===== config.mk =====
export PLATFORM = asap7
export DESIGN_NAME = keypad_password_entry_flat
export DESIGN_NICKNAME = d
export VERILOG_FILES = /design/src/rtl/keypad_pkg.sv /design/src/rtl/keypad_password_entry_if.sv /design/src/rtl/keypad_password_entry_timer.sv /design/src/rtl/keypad_password_entry.sv /design/src/flat_wrapper.sv
export SDC_FILE = /design/constraint.sdc
export NUM_CORES = 1
export LEC_CHECK = 0
export ABC_AREA = 1
export BUFFER_PORTS_ARGS = -buffer_cell BUFx2_ASAP7_75t_R
export CAP_MARGIN = 20
export CORE_MARGIN = 1
export CORE_UTILIZATION = 40
export CORNER = BC
export DETAILED_ROUTE_END_ITERATION = 10
export HOLD_SLACK_MARGIN = 10.0
export SLEW_MARGIN = 40
export SYNTH_ARGS = -nofsm -noshare
export SYNTH_HDL_FRONTEND = slang
export SYNTH_HIERARCHICAL = 1
export SYNTH_MINIMUM_KEEP_SIZE = 0
export SYNTH_SLANG_ARGS = --single-unit

===== constraint.sdc =====
# times in ps, capacitances in fF
create_clock -name clk -period 320 [get_ports clk]
set_input_delay 96 -clock clk [delete_from_list [all_inputs] [get_ports clk]]
set_output_delay 96 -clock clk [all_outputs]
set_load 2 [all_outputs]

===== src/rtl/keypad_pkg.sv =====
// Shared definitions for the keypad password entry block: key codes,
// FSM state encoding and the default digit width.
package keypad_pkg;

  localparam int DIGIT_W_DEFAULT = 4;
  localparam int unsigned NUM_DIGITS = 4;

  localparam logic [3:0] KEY_BKSP = 4'hB;
  localparam logic [3:0] KEY_CLR  = 4'hC;
  localparam logic [3:0] KEY_ENT  = 4'hE;
  localparam logic [3:0] KEY_MAX_DIGIT = 4'h9;

  typedef enum logic [1:0] {
    ST_IDLE    = 2'd0,
    ST_COLLECT = 2'd1,
    ST_READY   = 2'd2
  } state_t;

endpackage


===== src/rtl/keypad_password_entry_if.sv =====
// Keypad / password bus between the keypad front end and the parking
// controller. master = keypad side driver, slave = the entry block.
interface keypad_password_entry_if #(
  parameter int DIGIT_W = 4
) ();

  logic               Fs;
  logic               key_valid;
  logic [DIGIT_W-1:0] key_code;
  logic [DIGIT_W-1:0] P4;
  logic [DIGIT_W-1:0] P3;
  logic [DIGIT_W-1:0] P2;
  logic [DIGIT_W-1:0] P1;
  logic               pw_valid;
  logic [2:0]         digit_cnt;
  logic               busy;
  logic               entry_err;
  logic               timeout;

  modport master (
    output Fs, key_valid, key_code,
    input  P4, P3, P2, P1, pw_valid, digit_cnt, busy, entry_err, timeout
  );

  modport slave (
    input  Fs, key_valid, key_code,
    output P4, P3, P2, P1, pw_valid, digit_cnt, busy, entry_err, timeout
  );

endinterface


===== src/rtl/keypad_password_entry_timer.sv =====
// Inactivity timer for the keypad entry: counts idle cycles while run is
// high, restarts on kick, and raises expire on the last idle cycle.
module keypad_inactivity_timer #(
  parameter int TO_W           = 16,
  parameter int TIMEOUT_CYCLES = 50000
) (
  input  logic clk,
  input  logic reset,
  input  logic run,
  input  logic kick,
  output logic expire
);

  localparam logic [TO_W-1:0] TO_LAST = TO_W'(TIMEOUT_CYCLES - 1);

  logic [TO_W-1:0] r_count;
  logic            w_expire;

  assign w_expire = run && !kick && (r_count == TO_LAST);
  assign expire   = w_expire;

  // Idle counter: held at zero when not running, restarted by a key or expiry.
  always_ff @(posedge clk) begin
    if (reset || !run || kick || w_expire) begin
      r_count <= '0;
    end else begin
      r_count <= r_count + 1'b1;
    end
  end

endmodule


===== src/rtl/keypad_password_entry.sv =====
// Keypad password entry: collects a 4-digit code while a car is at the
// front sensor and presents it on P4..P1 with pw_valid after ENTER.
// Optional inactivity timeout enabled by defining KEYPAD_TIMEOUT_EN.
module keypad_password_entry
  import keypad_pkg::*;
#(
  parameter int DIGIT_W        = DIGIT_W_DEFAULT,
  parameter int TO_W           = 16,
  parameter int TIMEOUT_CYCLES = 50000
) (
  input  logic                    clk,
  input  logic                    reset,
  keypad_password_entry_if.slave  bus
);

  state_t             r_state;
  state_t             w_next;

  logic [DIGIT_W-1:0] r_buf     [NUM_DIGITS];
  logic [DIGIT_W-1:0] w_buf_nxt [NUM_DIGITS];
  logic [DIGIT_W-1:0] r_p       [NUM_DIGITS];
  logic [2:0]         r_cnt;
  logic [2:0]         w_cnt_nxt;
  logic [2:0]         w_cnt_dec;
  logic               r_pw_valid;
  logic               r_busy;
  logic               r_err;
  logic               r_to;
  logic               w_pw_nxt;
  logic               w_err_nxt;
  logic               w_to_nxt;
  logic               w_expire;
  logic               w_is_digit;
  logic               w_full;

  assign w_is_digit = (bus.key_code <= DIGIT_W'(KEY_MAX_DIGIT));
  assign w_full     = (r_cnt == 3'd4);
  assign w_cnt_dec  = r_cnt - 3'd1;

`ifdef KEYPAD_TIMEOUT_EN
  keypad_inactivity_timer #(
    .TO_W           (TO_W),
    .TIMEOUT_CYCLES (TIMEOUT_CYCLES)
  ) u_timer (
    .clk    (clk),
    .reset  (reset),
    .run    (r_state == ST_COLLECT),
    .kick   (bus.key_valid),
    .expire (w_expire)
  );
`else
  assign w_expire = 1'b0;
`endif

  // State register.
  always_ff @(posedge clk) begin
    if (reset) begin
      r_state <= ST_IDLE;
    end else begin
      r_state <= w_next;
    end
  end

  // Next-state logic; losing the front sensor overrides every key.
  always_comb begin
    w_next = r_state;
    if (!bus.Fs) begin
      w_next = ST_IDLE;
    end else begin
      case (r_state)
        ST_IDLE:    w_next = ST_COLLECT;
        ST_COLLECT: if (bus.key_valid && bus.key_code == DIGIT_W'(KEY_ENT) && w_full)
                      w_next = ST_READY;
        ST_READY:   if (bus.key_valid && bus.key_code == DIGIT_W'(KEY_CLR))
                      w_next = ST_COLLECT;
        default:    w_next = ST_IDLE;
      endcase
    end
  end

  // Buffer, count and pulse next values for the current state and key.
  always_comb begin
    w_buf_nxt = r_buf;
    w_cnt_nxt = r_cnt;
    w_err_nxt = 1'b0;
    w_to_nxt  = 1'b0;
    if (!bus.Fs || r_state == ST_IDLE) begin
      for (int unsigned i = 0; i < NUM_DIGITS; i++) w_buf_nxt[i] = '0;
      w_cnt_nxt = '0;
    end else if (r_state == ST_COLLECT) begin
      if (w_expire) begin
        for (int unsigned i = 0; i < NUM_DIGITS; i++) w_buf_nxt[i] = '0;
        w_cnt_nxt = '0;
        w_to_nxt  = 1'b1;
      end else if (bus.key_valid) begin
        if (w_is_digit) begin
          if (!w_full) begin
            w_buf_nxt[r_cnt[1:0]] = bus.key_code;
            w_cnt_nxt             = r_cnt + 3'd1;
          end
        end else if (bus.key_code == DIGIT_W'(KEY_BKSP)) begin
          if (r_cnt != 3'd0) begin
            w_buf_nxt[w_cnt_dec[1:0]] = '0;
            w_cnt_nxt                 = w_cnt_dec;
          end
        end else if (bus.key_code == DIGIT_W'(KEY_CLR)) begin
          for (int unsigned i = 0; i < NUM_DIGITS; i++) w_buf_nxt[i] = '0;
          w_cnt_nxt = '0;
        end else if (bus.key_code == DIGIT_W'(KEY_ENT)) begin
          w_err_nxt = !w_full;
        end
      end
    end else if (r_state == ST_READY) begin
      if (bus.key_valid && bus.key_code == DIGIT_W'(KEY_CLR)) begin
        for (int unsigned i = 0; i < NUM_DIGITS; i++) w_buf_nxt[i] = '0;
        w_cnt_nxt = '0;
      end
    end
  end

  // The password is presented only while READY persists, so pw_valid
  // trails the ENTER key by one register stage and drops on leaving READY.
  assign w_pw_nxt = (r_state == ST_READY) && (w_next == ST_READY);

  // Buffer and output registers.
  always_ff @(posedge clk) begin
    if (reset) begin
      for (int unsigned i = 0; i < NUM_DIGITS; i++) begin
        r_buf[i] <= '0;
        r_p[i]   <= '0;
      end
      r_cnt      <= '0;
      r_pw_valid <= 1'b0;
      r_busy     <= 1'b0;
      r_err      <= 1'b0;
      r_to       <= 1'b0;
    end else begin
      for (int unsigned i = 0; i < NUM_DIGITS; i++) begin
        r_buf[i] <= w_buf_nxt[i];
        r_p[i]   <= w_pw_nxt ? r_buf[i] : '0;
      end
      r_cnt      <= w_cnt_nxt;
      r_pw_valid <= w_pw_nxt;
      r_busy     <= (w_next != ST_IDLE);
      r_err      <= w_err_nxt;
      r_to       <= w_to_nxt;
    end
  end

  assign bus.P4        = r_p[0];
  assign bus.P3        = r_p[1];
  assign bus.P2        = r_p[2];
  assign bus.P1        = r_p[3];
  assign bus.pw_valid  = r_pw_valid;
  assign bus.digit_cnt = r_cnt;
  assign bus.busy      = r_busy;
  assign bus.entry_err = r_err;
  assign bus.timeout   = r_to;

endmodule


===== src/flat_wrapper.sv =====
// flat-port wrapper written by rule: the top's interface ports become plain ports
module keypad_password_entry_flat import keypad_pkg::*;
#(
  parameter int DIGIT_W        = DIGIT_W_DEFAULT,
  parameter int TO_W           = 16,
  parameter int TIMEOUT_CYCLES = 50000
)
  (clk, reset, bus_Fs, bus_key_valid, bus_key_code, bus_P4, bus_P3, bus_P2, bus_P1, bus_pw_valid, bus_digit_cnt, bus_busy, bus_entry_err, bus_timeout);
  keypad_password_entry_if #(.DIGIT_W(DIGIT_W)) bus_i ();
  input  logic clk;
  input  logic reset;
  input wire logic [$bits(bus_i.Fs)-1:0] bus_Fs;
  input wire logic [$bits(bus_i.key_valid)-1:0] bus_key_valid;
  input wire logic [$bits(bus_i.key_code)-1:0] bus_key_code;
  output wire logic [$bits(bus_i.P4)-1:0] bus_P4;
  output wire logic [$bits(bus_i.P3)-1:0] bus_P3;
  output wire logic [$bits(bus_i.P2)-1:0] bus_P2;
  output wire logic [$bits(bus_i.P1)-1:0] bus_P1;
  output wire logic [$bits(bus_i.pw_valid)-1:0] bus_pw_valid;
  output wire logic [$bits(bus_i.digit_cnt)-1:0] bus_digit_cnt;
  output wire logic [$bits(bus_i.busy)-1:0] bus_busy;
  output wire logic [$bits(bus_i.entry_err)-1:0] bus_entry_err;
  output wire logic [$bits(bus_i.timeout)-1:0] bus_timeout;
  assign bus_i.Fs = bus_Fs;
  assign bus_i.key_valid = bus_key_valid;
  assign bus_i.key_code = bus_key_code;
  assign bus_P4 = bus_i.P4;
  assign bus_P3 = bus_i.P3;
  assign bus_P2 = bus_i.P2;
  assign bus_P1 = bus_i.P1;
  assign bus_pw_valid = bus_i.pw_valid;
  assign bus_digit_cnt = bus_i.digit_cnt;
  assign bus_busy = bus_i.busy;
  assign bus_entry_err = bus_i.entry_err;
  assign bus_timeout = bus_i.timeout;
  keypad_password_entry #(.DIGIT_W(DIGIT_W), .TO_W(TO_W), .TIMEOUT_CYCLES(TIMEOUT_CYCLES)) u_core (.clk(clk), .reset(reset), .bus(bus_i));
endmodule

==> run metrics, run 1 <==
yosys warns 33; number of global-route vias before repair 2,104; Worst Hold Class reg -> reg; Synth async-reset ratio 0%; delay-heaviest family, CP flip-flops; Data arrival, critical path 163 ps; number of top-level pins 31; CTS tree done; fin util 45.64%; H-tree levels 2; maximum vdd ir drop 0.001774 V; hold path depth 1; Design Power 332.5 uW; Critical-path top delay cell DFFHQNx1; Residual DRC 0; Max FO, Critical Path 10; core area 85.26 um^2; total setup buffers inserted after CTS 0; GRT overflow 0; endpoints failing setup 0; share of cells above drive strength 1 between 20% and 30%; Setup Skew roughly 3.1 ps; Final Hold Violating Endpoints 0; total of max-cap violations 0; Worst setup SP type flop; Yosys cell types 28; routability cong. 0.5271; WL/cell 1.442 um; Final period util 81.05%; Cells after Synth 286; Crit Path Category reg -> out; CTS root buffer BUFx2; placed standard-cell area between 30 and 40 um^2; post-detailed-routing wire length 555 um; pre-CTS setup slack 45.39 ps; all-layer global routing usage 5.662%; Slew @ Worst Pin approximately 80 ps; cts repair resizes 0; Nets 324; post-synth top area share 33.50%; #FFs+latches synth 40; CTS max path bufs 2; Worst Hold End u_core/r_p[0][1]$_SDFF_PP0_; Die ar. around 130 um^2; syn nets 294; R2R Path End u_core/bus.digit_cnt[2]$_SDFFE_PP0P_; Antenna diodes 0; Rows 34; count leader, synth INVx1; DIE WIDTH between 10 and 15 um; Post-DP HPWL 435 um; Leak 0.02237 uW; area grow syn2layout 11.77%; R2R Path Start u_core/bus.digit_cnt[0]$_SDFFE_PP0P_; Fmax 3856 MHz; RSZ-0062 raised after global routing false; worst path bufs/invs 2; Initial Utilization 40.83%; max incr delay on CP approximately 70 ps; Skew-Pair Late Insertion Delay 39 ps; Yosys top cell by area DFFHQNx1; reg2reg path depth 8; pin count of the biggest net entering global routing 19; cell area power density around 8500 nW/um^2; list of most frequent post-synthesis cells 61 x INVx1, 40 x DFFHQNx1, 27 x NOR2x1; slew margin rel. 75.27%; Final Instance Area 38.91 um^2; first-pass GRT wire length between 900 and 1000 um; number of vias per cell 5.626; worst-path cell chain INVx1, BUFx2; Vias 2,166; Avg Inst Size Synth 0.1217 um^2; crit path time final between 200 and 300 ps; die height 11.33 um; Port Buffers 29; Worst setup EP type output port; Post-Syn Area 34.82 um^2; HP Start u_core/r_buf[13]$_SDFFE_PP0P_; 1st-iter DRT viols 39; post-route setup TNS 0 ps; clock sink count 40; Slew Viols, Final 0; status complete, no violations; sequential area share after synthesis 33.50%; worst setup margin 60.64 ps; TritonCTS buffer count 5; R2R Setup Slk 91 ps; clk slew on worst S/H paths 28 ps; antenna viol nets, final 0; hold buffer count at cts 0; Most used DFF post-synth DFFHQNx1; 1st-pass router iterations 3; CP Data Required Time 224 ps; ranking of synthesized cells by area DFFHQNx1 34%, NAND3x1 7.8%, INVx1 7.7%
layout make-up:
cell class	instances	area, um^2
Clock inverter	1	0.07290
Tie cell	1	0.04374
Timing Repair Buffer	34	2.552
Sequential cell	40	11.66
Tap cell	68	1.983
Fill cell	464	46.35
Multi-Input combinational cell	171	19.14
Clock buffer	7	0.6707
Inverter	63	2.785
registers in the layout, summed over array words and instances, names as in the netlist:
register and flops:
u_core/r_buf 16, u_core/r_p 16, u_core/bus.digit_cnt 3, u_core/r_state 2, u_core/bus.busy 1, u_core/bus.entry_err 1
u_core/bus.pw_valid 1
cell usage in the layout, fill, tap and decap left out, drive strengths merged:
cell type	instances
AND2	18
AND3	3
AND4	1
AO21	15
AOI21	18
AOI211	2
BUF	41
DFFHQN	40
INV	64
NAND2	28
NAND3	18
NOR2	28
NOR3	3
OA21	2
OA211	2
OA22	1
OAI21	14
OAI22	16
TIELO	1
XOR2	2
how the worst max path moves through the flow:
stage / slack, ps / from / cells past startpoint / end
final: 61 / u_core/bus.digit_cnt[0]$_SDFFE_PP0P_ / 2 / bus_digit_cnt[0]
after global routing: 52 / u_core/bus.digit_cnt[0]$_SDFFE_PP0P_ / 2 / bus_digit_cnt[0]
after CTS: 58 / u_core/bus.digit_cnt[0]$_SDFFE_PP0P_ / 2 / bus_digit_cnt[0]
after detailed placement: 45 / bus_key_code[1] / 8 / u_core/bus.digit_cnt[2]$_SDFFE_PP0P_
after global placement: 50 / bus_key_code[1] / 8 / u_core/bus.digit_cnt[1]$_SDFFE_PP0P_
after floorplan: 64 / bus_key_code[2] / 9 / u_core/r_buf[0]$_SDFFE_PP0P_
logic make-up (layout without fill, tap and decap cells):
| kind of cell | count (synthesis) | count (layout) | share of synthesized area [%] |
|---|---|---|---|
| buf+inv | 74 | 105 | 11.39 |
| compound gates | 70 | 70 | 23.87 |
| other cells | 1 | 1 | 0.1256 |
| flops | 40 | 40 | 33.50 |
| simple gates | 99 | 99 | 30.19 |
| xor+xnor | 2 | 2 | 0.9213 |
layer usage:
layer	up-vias	routed length (um)	global-route usage (%)
M3	70	265	10.93
M7	-	0	0
M4	21	34	2.088
M5	0	18	1.799
M1	957	-	-
M2	1118	236	12.86
M6	0	0	0
where the power goes:
part | switching [uW] | internal, uW | leakage, uW | total, uW
Clock | 63.7 | 48.0 | 0.000538 | 112
Sequential | 0.622 | 187 | 0.00659 | 188
Combinational | 24.1 | 8.52 | 0.0152 | 32.7
through the flow:
step / instances / hold WS (ps)
3_5_place_dp: 377 / 40.72
5_1_grt: 385 / 44.03
3_3_place_gp: 377 / 41.33
4_1_cts: 385 / 41.78
2_1_floorplan: 286 / 38.54
6_report: 385 / 41.56
Power figures use the tool's default switching activity.
==> run 2: changes to the inputs <==
- clock period: 320 -> 270 ps (I/O delays scaled with it)
==> run 2 against run 1 <==
Via count is 2.3% higher. Total power is 15% higher. Die area stayed put. Worst setup slack worse by 27 ps. Clock skew is 0.82 ps higher. Critical path depth is 1 higher. Flip-flop and latch count stayed put. Count of clock-buffer cells in the layout is 2 lower. Sequential share of layout area is 0.37 points lower. Design area is 1.2% higher. Critical path type unchanged. Largest power group unchanged.
==> run metrics, run 2 (synthesis results as in run 1) <==
core area 85.26 um^2; post-route setup TNS 0 ps; all-layer global routing usage around 5.8%; Die ar. between 100 and 150 um^2; Worst setup EP type output port; area grow syn2layout 13.15%; Worst Hold Class reg -> reg; hold path depth 1; R2R Path Start u_core/r_state[0]$_SDFF_PP0_; commonest non-fill, non-tap cell in the layout INVx1; Fmax 4239 MHz; worst path bufs/invs 3; Final Non-Filler Cells 391; endpoints failing setup 0; Max FO, Critical Path 8; Vias about 2,200; Final period util 87.36%; clock sink count 40; H-tree levels 2; first-pass GRT wire length 936 um; reg2reg path depth 8; DIE WIDTH 11.33 um; GRT overflow 0; HP Start u_core/r_buf[14]$_SDFFE_PP0P_; Port Buffers 29; placed cell count approximately 380; Leak between 0.02 and 0.025 uW; Slew @ Worst Pin 77.95 ps; number of global-route vias before repair ~2,200; number of vias per cell 5.665; Data arrival, critical path approximately 150 ps; WL M2 227 um; Top Metal Used M5; 1st-iter DRT viols 29; maximum vdd ir drop 0.002257 V; Setup Skew 3.944 ps; clk slew on worst S/H paths 32 ps; Initial Utilization 40.83%; Nets 330; CTS max path bufs 2; antenna viol nets, final 0; pin count of the biggest net entering global routing 19; Final Hold Violating Endpoints 0; Rows 34; WL/cell between 1 and 1.5 um; routability cong. around 0.53; CP Data Required Time 189 ps; post-detailed-routing wire length 548 um; CTS tree done; hold buffer count at cts 0; slew margin rel. 75.64%; max incr delay on CP 48 ps; Residual DRC 0; most frequent cells in the layout 61 x INVx1, 40 x DFFHQNx1, 34 x BUFx2, 27 x NOR2x1, 26 x NAND2x1; delay-heaviest family, CP buffers and inverters; 1st-pass router iterations 2; M4 Wirelength a little over 30 um; Slew Viols, Final 0; Worst setup SP type flop; status complete, no violations; share of cells above drive strength 1 24.46%; M3 wire len 273 um; number of top-level pins 31; Crit Path Category reg -> out; TritonCTS buffer count 5; crit path time final 235.9 ps; R2R Path End u_core/bus.digit_cnt[0]$_SDFFE_PP0P_; Critical-path top delay cell DFFHQNx1; RSZ-0062 raised after global routing false; Worst Hold End u_core/r_p[0][2]$_SDFF_PP0_; R2R Setup Slk 55 ps; CTS root buffer BUFx2; Antenna diodes 0; total of max-cap violations 0; total setup buffers inserted after CTS 0; Skew-Pair Late Insertion Delay ~40 ps; worst-path cell chain BUFx3, INVx1, BUFx2; cts repair resizes 0; die height 11.33 um; Post-DP HPWL 437.3 um; cell area power density 9688 nW/um^2
==> run 2: changes by cell type in the layout (fill, tap and decap cells not counted), sizes merged <==
cell / change
INV: +2
BUF: +4
==> run 2: worst max path at each step <==
stage                                               from                                    to  slack, ps  depth (start not counted)
finish              u_core/bus.digit_cnt[1]$_SDFFE_PP0P_                      bus_digit_cnt[1]         34                          3
detailed placement                       bus_key_code[1]  u_core/bus.digit_cnt[1]$_SDFFE_PP0P_         18                          8
floorplan                                bus_key_code[2]          u_core/r_buf[0]$_SDFFE_PP0P_         29                          9
global route        u_core/bus.digit_cnt[1]$_SDFFE_PP0P_                      bus_digit_cnt[1]         27                          3
CTS                 u_core/bus.digit_cnt[1]$_SDFFE_PP0P_                      bus_digit_cnt[1]         33                          3
global placement                         bus_key_code[1]  u_core/bus.digit_cnt[1]$_SDFFE_PP0P_         22                          8
==> run 2: final cells by class <==
class                      count  area [um^2]
tap                           68        1.983
timing repair buffer          40        3.135
sequential                    40        11.66
inverter                      63        2.785
clock inverter                 3       0.2770
multi-input combinational    171        19.14
tie                            1      0.04374
clock buffer                   5       0.3645
fill                         465        45.87
==> run 2: per-stage QoR <==
step	area [um^2]	power, uW	hold slack, ps	utilization, %	setup slack (ps)
2_1_floorplan	34.82	267.2	38.54	-	29.49
3_3_place_gp	38.75	272.7	41.18	45.45	22.10
3_5_place_dp	38.75	272.9	41.52	45.45	18.41
4_1_cts	39.40	385.8	43.24	46.20	33.17
5_1_grt	39.40	393.1	44.31	46.20	27.36
6_report	39.40	381.6	42.68	46.20	34.12
==> run 2: metal layers <==
| layer | up-vias | track usage, % |
|---|---|---|
| M5 | 0 | 1.699 |
| M7 | - | 0 |
| M1 | 969 | - |
| M2 | 1161 | 12.42 |
| M3 | 64 | 11.86 |
| M6 | 0 | 0 |
| M4 | 21 | 2.056 |
==> run 2: where the power goes <==
part / leakage, uW / total (uW) / internal [uW] / switching (uW)
Clock: 0.000429 / 118 / 34.1 / 83.8
Sequential: 0.00659 / 223 / 222 / 0.588
Combinational: 0.0160 / 40.8 / 11.7 / 29.1
Total: 0.0230 / 382 / 268 / 113
